==> src/rtl/aes_pkg.sv <==
// Shared constants and state type for the AES job sequencer.
package aes_pkg;

  localparam int WORDSIZE    = 64;
  localparam int KEY_WORDS   = 4;
  localparam int BLOCK_WORDS = 2;
  localparam int NBLK_W      = 16;

  typedef enum logic [1:0] {
    IDLE = 2'd0,
    KEY  = 2'd1,
    RUN  = 2'd2,
    DONE = 2'd3
  } state_t;

  // Number of stream words a job of nblocks blocks moves in each direction.
  function automatic logic [NBLK_W:0] job_words(input logic [NBLK_W-1:0] nblocks);
    return (NBLK_W+1)'(nblocks) * (NBLK_W+1)'(BLOCK_WORDS);
  endfunction

endpackage

==> src/rtl/aes_job_ctrl.sv <==
// Job-level sequencer in front of the AES-256 stream engine. One command
// starts a job (optional key load plus N blocks); the key, block and result
// streams are gated combinationally and counted so the job can finish once
// the last result word has been accepted by the sink.
module aes_job_ctrl
  import aes_pkg::*;
(
  input  logic                clk_i,
  input  logic                rst_i,

  input  logic                cmd_valid_i,
  output logic                cmd_ready_o,
  input  logic                cmd_rekey_i,
  input  logic [NBLK_W-1:0]   cmd_nblocks_i,

  input  logic [WORDSIZE-1:0] src_key_data_i,
  input  logic                src_key_valid_i,
  output logic                src_key_ready_o,

  input  logic [WORDSIZE-1:0] src_blk_data_i,
  input  logic                src_blk_valid_i,
  output logic                src_blk_ready_o,

  output logic [WORDSIZE-1:0] eng_key_data_o,
  output logic                eng_key_valid_o,
  input  logic                eng_key_ready_i,

  output logic [WORDSIZE-1:0] eng_blk_data_o,
  output logic                eng_blk_valid_o,
  input  logic                eng_blk_ready_i,

  input  logic [WORDSIZE-1:0] eng_res_data_i,
  input  logic                eng_res_valid_i,
  output logic                eng_res_ready_o,

  output logic [WORDSIZE-1:0] dst_data_o,
  output logic                dst_valid_o,
  input  logic                dst_ready_i,

  output logic                busy_o,
  output logic                done_o,
  output logic [NBLK_W-1:0]   res_blocks_o
);

  localparam int KCNT_W = (KEY_WORDS   > 1) ? $clog2(KEY_WORDS)   : 1;
  localparam int BCNT_W = (BLOCK_WORDS > 1) ? $clog2(BLOCK_WORDS) : 1;
  localparam int WCNT_W = NBLK_W + 1;

  state_t              state_q;
  state_t              state_d;
  logic [NBLK_W-1:0]   nblocks_q;
  logic [KCNT_W-1:0]   key_cnt_q;
  logic [WCNT_W-1:0]   in_cnt_q;
  logic [WCNT_W-1:0]   out_cnt_q;
  logic [BCNT_W-1:0]   blk_word_cnt_q;
  logic [NBLK_W-1:0]   res_blocks_q;
  logic [WCNT_W-1:0]   target;

  logic                key_phase;
  logic                blk_phase;
  logic                res_en;
  logic                cmd_hs;
  logic                key_hs;
  logic                blk_hs;
  logic                res_hs;
  logic                key_last;
  logic                out_last;
  logic                blk_word_last;

  // Phase qualifiers: block input closes once all words of the job are in,
  // results flow for the whole RUN state.
  assign target    = job_words(nblocks_q);
  assign key_phase = (state_q == KEY);
  assign blk_phase = (state_q == RUN) && (in_cnt_q != target);
  assign res_en    = (state_q == RUN);

  // Status outputs decode straight from the state register.
  assign cmd_ready_o  = (state_q == IDLE);
  assign busy_o       = (state_q == KEY) || (state_q == RUN);
  assign done_o       = (state_q == DONE);
  assign res_blocks_o = res_blocks_q;

  // Combinational stream gating; no data is registered on any path.
  assign eng_key_data_o  = src_key_data_i;
  assign eng_key_valid_o = src_key_valid_i & key_phase;
  assign src_key_ready_o = eng_key_ready_i & key_phase;

  assign eng_blk_data_o  = src_blk_data_i;
  assign eng_blk_valid_o = src_blk_valid_i & blk_phase;
  assign src_blk_ready_o = eng_blk_ready_i & blk_phase;

  assign dst_data_o      = eng_res_data_i;
  assign dst_valid_o     = eng_res_valid_i & res_en;
  assign eng_res_ready_o = dst_ready_i & res_en;

  // Transfer strobes and the "last word" conditions that drive the FSM.
  assign cmd_hs        = cmd_valid_i & cmd_ready_o;
  assign key_hs        = eng_key_valid_o & eng_key_ready_i;
  assign blk_hs        = eng_blk_valid_o & eng_blk_ready_i;
  assign res_hs        = dst_valid_o & dst_ready_i;
  assign key_last      = key_hs && (key_cnt_q == KCNT_W'(KEY_WORDS - 1));
  assign out_last      = res_hs && ((out_cnt_q + WCNT_W'(1)) == target);
  assign blk_word_last = (blk_word_cnt_q == BCNT_W'(BLOCK_WORDS - 1));

  // State register.
  always_ff @(posedge clk_i) begin
    if (rst_i) begin
      state_q <= IDLE;
    end else begin
      state_q <= state_d;
    end
  end

  // Next-state logic; the rekey/zero-block routing is decided from the
  // command fields at the handshake so no rekey flag needs to be kept.
  always_comb begin
    state_d = state_q;
    case (state_q)
      IDLE: begin
        if (cmd_hs) begin
          if (cmd_rekey_i) begin
            state_d = KEY;
          end else if (cmd_nblocks_i != '0) begin
            state_d = RUN;
          end else begin
            state_d = DONE;
          end
        end
      end
      KEY: begin
        if (key_last) begin
          state_d = (nblocks_q != '0) ? RUN : DONE;
        end
      end
      RUN: begin
        if (out_last) begin
          state_d = DONE;
        end
      end
      DONE: begin
        state_d = IDLE;
      end
      default: begin
        state_d = IDLE;
      end
    endcase
  end

  // Latch the block count of the accepted command.
  always_ff @(posedge clk_i) begin
    if (rst_i) begin
      nblocks_q <= '0;
    end else if (cmd_hs) begin
      nblocks_q <= cmd_nblocks_i;
    end
  end

  // Key word counter, wraps after the last word of a key.
  always_ff @(posedge clk_i) begin
    if (rst_i || cmd_hs) begin
      key_cnt_q <= '0;
    end else if (key_hs) begin
      key_cnt_q <= key_last ? '0 : key_cnt_q + KCNT_W'(1);
    end
  end

  // Plaintext words handed to the engine in this job.
  always_ff @(posedge clk_i) begin
    if (rst_i || cmd_hs) begin
      in_cnt_q <= '0;
    end else if (blk_hs) begin
      in_cnt_q <= in_cnt_q + WCNT_W'(1);
    end
  end

  // Result words handed to the sink in this job.
  always_ff @(posedge clk_i) begin
    if (rst_i || cmd_hs) begin
      out_cnt_q <= '0;
    end else if (res_hs) begin
      out_cnt_q <= out_cnt_q + WCNT_W'(1);
    end
  end

  // Completed-block count: one more every BLOCK_WORDS result words.
  always_ff @(posedge clk_i) begin
    if (rst_i || cmd_hs) begin
      blk_word_cnt_q <= '0;
      res_blocks_q   <= '0;
    end else if (res_hs) begin
      if (blk_word_last) begin
        blk_word_cnt_q <= '0;
        res_blocks_q   <= res_blocks_q + NBLK_W'(1);
      end else begin
        blk_word_cnt_q <= blk_word_cnt_q + BCNT_W'(1);
      end
    end
  end

endmodule
==> config.mk <==
export PLATFORM = asap7
export DESIGN_NAME = aes_job_ctrl
export DESIGN_NICKNAME = d
export VERILOG_FILES = /design/src/rtl/aes_pkg.sv /design/src/rtl/aes_job_ctrl.sv
export SDC_FILE = /design/constraint.sdc
export NUM_CORES = 1
export LEC_CHECK = 0
export ABC_AREA = 1
export BUFFER_PORTS_ARGS = -buffer_cell BUFx4_ASAP7_75t_R
export CAP_MARGIN = 20
export CORE_AREA = 0.5 0.5 14.5 14.7
export CORNER = WC
export CTS_BUF_LIST = BUFx16f_ASAP7_75t_R
export DETAILED_ROUTE_END_ITERATION = 12
export DIE_AREA = 0 0 15 15.2
export HOLD_SLACK_MARGIN = 8.0
export PLACE_DENSITY = 0.83
export SYNTH_ARGS = -nofsm -noshare
export SYNTH_HDL_FRONTEND = slang
export SYNTH_SLANG_ARGS = --single-unit
==> constraint.sdc <==
# times in ps, capacitances in fF
create_clock -name clk_i -period 1170 [get_ports clk_i]
set_clock_uncertainty 5 [all_clocks]
set_input_delay 58.5 -clock clk_i [delete_from_list [all_inputs] [get_ports clk_i]]
set_output_delay 58.5 -clock clk_i [all_outputs]
set_load 1 [all_outputs]
==> results of run 1 <==
==> final timing paths <==
check,endpoint,slack (ps),cells past startpoint
max,res_blocks_o[14],588,11
min,state_q[0],16,2
max reg2reg,res_blocks_o[14],588,11
min reg2reg,res_blocks_o[3],90,1
==> kinds of logic after synthesis <==
kind of cell,Yosys count,share of synthesized area
buffers and inverters,322,0.237
and+or+nand+nor,257,0.295
AOI/OAI and AO/OA,152,0.188
DFF,71,0.233
xor gates and xnor gates,26,0.0469
==> metal layers <==
metal  GRT usage  wire length (µm)  vias to the layer above
M1             -                 -                     2105
M2         0.182               564                     2745
M3         0.158               680                      317
M4        0.0225               157                      238
M5        0.0289                82                       92
M6        0.0238                32                        0
M7             0                 0                        -
==> final cells by class <==
class                   instances  area, µm²
clock inverters                 6      0.394
well taps                     104       3.03
flip-flops and latches         71       20.7
clock buffers                  10       3.21
repair buffers                 54       5.39
multi-input cells             435       47.2
inverters                      99       4.48
fillers                       922        111
==> power groups by stage <==
stage,registers (mW),clock network [mW],logic [mW]
3_3_place_gp,0.0704,0,0.0442
2_1_floorplan,0.0684,0,0.0496
3_5_place_dp,0.0705,0,0.0445
4_1_cts,0.0691,0.0730,0.0446
5_1_grt,0.0693,0.0750,0.0468
6_report,0.0690,0.0730,0.0446
==> worst max-delay path: stages (launching register included) <==
cell,delay [ps]
DFFHQNx1,124
INVx3,34
NOR2x1,29
NAND3x1,26
BUFx2,85
NOR3x1,57
NAND3x1,48
NOR3x1,42
NAND3x1,46
NOR3x1,31
AOI21x1,25
NOR2x1,18
==> flip-flops by register name (all words and copies together) (netlist names) <==
name	flops
in_cnt_q	17
res_blocks_o	16
nblocks_q	16
out_cnt_q	17
blk_word_cnt_q	1
key_cnt_q	2
state_q	2
==> cells in the final DEF (no fill, tap or decap), types with 5 or more instances in the layout <==
| master | n |
|---|---|
| AND2x2 | 14 |
| AND3x1 | 26 |
| AO21x1 | 20 |
| AOI21x1 | 51 |
| BUFx16f | 10 |
| BUFx4 | 50 |
| DFFHQNx1 | 71 |
| INVx1 | 92 |
| INVx2 | 9 |
| NAND2x1 | 93 |
| NAND3x1 | 15 |
| NOR2x1 | 62 |
| NOR2x2 | 5 |
| NOR3x1 | 13 |
| OA211x2 | 12 |
| OA21x2 | 42 |
| OAI21x1 | 25 |
| OR3x1 | 7 |
| OR4x1 | 6 |
| XNOR2x2 | 12 |
| XOR2x2 | 14 |
==> through the flow <==
step                       util  cells  power (mW)  instance area [µm²]
final                     0.431    779       0.187                 84.4
after global placement    0.413    763       0.115                 80.8
after global routing      0.431    779       0.191                 84.4
after detailed placement  0.413    763       0.115                 80.8
after floorplan               -    828       0.118                 89.0
after CTS                 0.431    779       0.187                 84.4
==> cells in the mapped netlist (2+ instances only) <==
library cell / n
INVx3: 2
NAND2x2: 2
XNOR2x2: 12
NAND3x2: 3
OAI21x1: 25
NOR3x2: 2
NOR3x1: 13
NAND2x1: 93
AO21x1: 20
AND2x2: 14
INVx2: 5
AND2x4: 2
AOI21x1: 51
BUFx6f: 5
OA211x2: 12
OR4x1: 6
OR3x1: 7
AND4x1: 4
DFFHQNx1: 71
OA21x2: 42
AND3x1: 26
XOR2x2: 14
NOR2x2: 5
BUFx3: 2
NOR2x1: 62
INVx1: 92
NAND3x1: 15
BUFx2: 216
==> run metrics, run 1 <==
status finished, final reports clean; Post-Syn Nets 1046; Seq/Total Area, Yosys 0.233; WL per Instance 1.95 µm; final hold slack 15.9 ps; CP Max Fanout 22; DRC 0; Logic pwr share 0.239; Via density 7.06; vias in the first global route 5168; Reg power frac 0.370; Ports 435; Worst EP arrival 634 ps; Final Wtd Congestion 0.549; dpl hpwl 1190 µm; drt first pass iters 2; worst path required time 1222 ps; Reg2Reg Launch Point state_q[0]; pre-CTS WS 589 ps; flops & latches, synth 71; # setup viols final 0; post-synthesis cell type count 33; first-pass GRT wire length 2450 µm; period utilization 0.498; share of cells above drive strength 1 0.277; largest net degree at the start of global routing 29; Ys Warns 1; main flop type after synthesis DFFHQNx1; clock insertion delay at the later pin of the skew report 66 ps; Core Area 196 µm²; gr usage total 0.0828; post-cts sizing count 0; final WL 1520 µm; clock network power share 0.391; ANT cells 0; Clock Root Buffer BUFx16f; crit path launch type register; chip width 15 µm; Internal 0.132 mW; Num CTS Buffers 9; crit path from state_q[0]; critical hold path startpoint rst_i; final hold violation count 0; Async SR Flop Fraction 0; CTS tree built; Psw 0.0539 mW; Worst Hold Class primary input to register; DRT antenna net count 0; Post-CTS Setup Bufs 0; cell row count 52; Area Growth Syn to Fin -5.18%; Peak VDD IR 0.772 mV; Post-Synthesis Cells 828; die area 228 µm²; relative slew slack 0.265; setup tns final 0 ps; Synth area leaders DFFHQNx1, BUFx2, NAND2x1, AOI21x1, NOR2x1; Leakage 1060 nW; maximum clock rate 1720 MHz; maxcap violations 0; vias after detailed routing 5497; IO Port Bufs 50; Yosys top cell area share 0.233; min Tclk post-route 582 ps; Worst-Margin Slew 235 ps; grt total ovfl 0; Bufs on Longest Clock Path 2; Starting Density 0.455; Die Y 15.2 µm; CTS Sinks 71; RSZ-0062 raised after global routing no; CTS HTree Levels 3; fin. max-slew vios 0; Starting DRT DRC Count 58; Net Sw Frac 0.289; Final #Nets 888; Mean Syn Cell Area 0.107 µm²; CTS Hold Bufs 0; Setup CP Type register to register; setup ws final 588 ps; Setup crit end kind register; Worst-path clk slew 15 ps; synthesized area 89.0 µm²; pwr/cell area 2210 mW/mm²; cell taking the most area after synthesis DFFHQNx1
Note: power is estimated with default switching activity, not from simulation.
==> run 2: changes to the inputs <==
--- a/config.mk
+++ b/config.mk
@@ -8,13 +8,13 @@
 export ABC_AREA = 1
 export BUFFER_PORTS_ARGS = -buffer_cell BUFx4_ASAP7_75t_R
 export CAP_MARGIN = 20
-export CORE_AREA = 0.5 0.5 14.5 14.7
+export CORE_MARGIN = 0.5
+export CORE_UTILIZATION = 41
 export CORNER = WC
 export CTS_BUF_LIST = BUFx16f_ASAP7_75t_R
 export DETAILED_ROUTE_END_ITERATION = 12
-export DIE_AREA = 0 0 15 15.2
 export HOLD_SLACK_MARGIN = 8.0
-export PLACE_DENSITY = 0.83
+export PLACE_DENSITY = 0.79
 export SYNTH_ARGS = -nofsm -noshare
 export SYNTH_HDL_FRONTEND = slang
 export SYNTH_SLANG_ARGS = --single-unit
==> constraint.sdc (replaced) <==
# times in ps, capacitances in fF
create_clock -name clk_i -period 470 [get_ports clk_i]
set_clock_uncertainty 5 [all_clocks]
set_input_delay 23.5 -clock clk_i [delete_from_list [all_inputs] [get_ports clk_i]]
set_output_delay 23.5 -clock clk_i [all_outputs]
set_load 1 [all_outputs]
==> run 2 against run 1 <==
Against the previous run: worst setup slack got worse by 570 ps; final cell count rose by 11%; count of clock-buffer cells in the layout did not move; clock power rose by 150%; worst hold slack got worse by 1.5 ps; cell area rose by 8.3%; largest cell class unchanged; combinational power rose to 2.9 times the previous value; largest power group unchanged; power rose to 2.6 times the previous value; non-clock buffer count rose by 84; via count rose by 8.2%.
==> run metrics, run 2 (synthesized netlist as in run 1, its figures left out) <==
status finished, final reports clean; Via density 6.86 (-2.8%); period utilization 0.972; vias after detailed routing 5947 (+8.2%); cell row count 54 (+3.8%); dpl hpwl 1220 µm (+2.8%); CTS HTree Levels 3 (unchanged); CTS tree built; pwr/cell area 5240 mW/mm² (+140%); min Tclk post-route 457 ps; setup ws final 13.0 ps (-575 ps); CP Max Fanout 3 (-86%); maxcap violations 0 (unchanged); fin. max-slew vios 0 (unchanged); DRT antenna net count 0 (unchanged); Clock Root Buffer BUFx16f; Reg power frac 0.350 (-0.020); RSZ-0062 raised after global routing yes; crit path launch type register; Die Y 15.7 µm (+3.5%); first-pass GRT wire length 2470 µm (+0.69%); relative slew slack 0.431 (+0.166); Final Wtd Congestion 0.556 (+1.3%); final hold violation count 0 (unchanged); WL per Instance 1.84 µm (-5.5%); die area 247 µm² (+8.5%); WL M2 588 µm (+4.3%); Setup crit end kind primary output; clock network power share 0.380 (-0.011); Net Sw Frac 0.291 (+0.00202); worst path required time 442 ps (-780 ps); Leakage 1190 nW (+13%); share of cells above drive strength 1 0.365 (+0.0879); Bufs on Longest Clock Path 2 (unchanged); pre-CTS WS -0.238 ps (-589 ps); Setup CP Type register to primary output; most frequent cells in the layout INVx1, NAND2x1, BUFx2; # setup viols final 0 (unchanged); ANT cells 0 (unchanged); Ports 435 (unchanged); Psw 0.139 mW (+160%); Starting Density 0.416 (-0.0394); Worst Hold Class primary input to register; clock insertion delay at the later pin of the skew report 67 ps (about the same); maximum clock rate 2190 MHz; DRC 0 (unchanged); Worst-path clk slew 16 ps (about the same); Worst-Margin Slew 182 ps (-53.2 ps); total power 0.479 mW (+160%); Internal 0.338 mW (+160%); grt total ovfl 0 (unchanged); Peak VDD IR 2.65 mV (+240%); Worst EP arrival 428 ps (-205 ps); chip width 15.7 µm (+4.9%); drt first pass iters 3 (+1); top flop regs in_cnt_q (17), out_cnt_q (17); M4 WL 162 µm (+3.2%); Post-Place Cells 816 (+6.9%); Starting DRT DRC Count 76 (+31%); M3 WL post-DR 745 µm (+9.6%); CTS Sinks 71 (unchanged); Final #Nets 972 (+9.5%); Core Area 214 µm² (+9.5%); Logic pwr share 0.270 (+0.031); largest net degree at the start of global routing 29 (unchanged); IO Port Bufs 50 (unchanged); Area Growth Syn to Fin 2.72%; Non-Filler Instances 867 (+11%); gr usage total 0.0766 (-0.00622); Num CTS Buffers 9 (unchanged); final WL 1600 µm (+5.2%); vias in the first global route 5337 (+3.3%)
[run 2: cell types whose count changed in the layout (fill, tap and decap cells not counted), moves of 2 or more]
cell and delta:
BUFx6f +3, NAND3x2 +2, NOR2x2 +3, BUFx2 +79, NOR2x1 -3, NAND3x1 -2
[run 2: final timing paths]
| path | start | to | cells past startpoint | slack, ps |
|---|---|---|---|---|
| worst max-delay path | nblocks_q[13] | src_blk_ready_o | 6 | 13 |
| worst max register to register | out_cnt_q[6] | state_q[0] | 13 | 15 |
| worst min register to register | res_blocks_o[3] | res_blocks_o[3] | 1 | 84 |
| worst min-delay path | eng_blk_ready_i | in_cnt_q[11] | 3 | 14 |
[run 2: metal layers]
layer  global-route usage  share of wire
M3                  0.149           0.47
M5                 0.0118          0.037
M2                  0.173           0.37
M6                 0.0234          0.024
M7                      0              0
M4                 0.0256           0.10
[run 2: what timing repair did]
item	in CTS	in global routing
resized for setup	0	6
endpoints found under the setup margin	1	17
endpoints found under the hold margin	17	0
setup buffers	2	15
hold buffers	18	0
pin swaps	1	11
gates cloned	0	1
[run 2: power by group through the flow]
stage | Combinational [mW] | Clock [mW] | Sequential, mW
3_5_place_dp | 0.123 | 0 | 0.171
2_1_floorplan | 0.122 | 0 | 0.170
3_3_place_gp | 0.122 | 0 | 0.171
4_1_cts | 0.126 | 0.183 | 0.168
6_report | 0.129 | 0.182 | 0.168
5_1_grt | 0.136 | 0.188 | 0.168
[run 2: stage by stage]
step | util | setup TNS [ps] | hold slack (ps) | area (µm²)
final | 0.427 | 0 | 14.5 | 91.4
after floorplan | - | -0.685 | 9.82 | 89.0
after global routing | 0.427 | -14.6 | 13.2 | 91.4
after global placement | 0.396 | 0 | 42.0 | 84.7
after detailed placement | 0.396 | -0.238 | 42.0 | 84.7
after CTS | 0.419 | 0 | 12.9 | 89.7
[run 2: layout make-up]
cell class                      instances  area, µm²
Clock inverter                          6      0.408
Multi-Input combinational cell        435       47.7
Inverter                               99       4.48
Clock buffer                           10       3.21
Fill cell                             956        123
Timing Repair Buffer                  138       11.8
Sequential cell                        71       20.7
Tap cell                              108       3.15
[run 2: critical path, cell delays in order, from the launching register on]
cell      delay (ps)
DFFHQNx1         100
XNOR2x2           53
AND5x1            69
AO31x2            46
BUFx2             37
NOR2x1            16
BUFx4             41
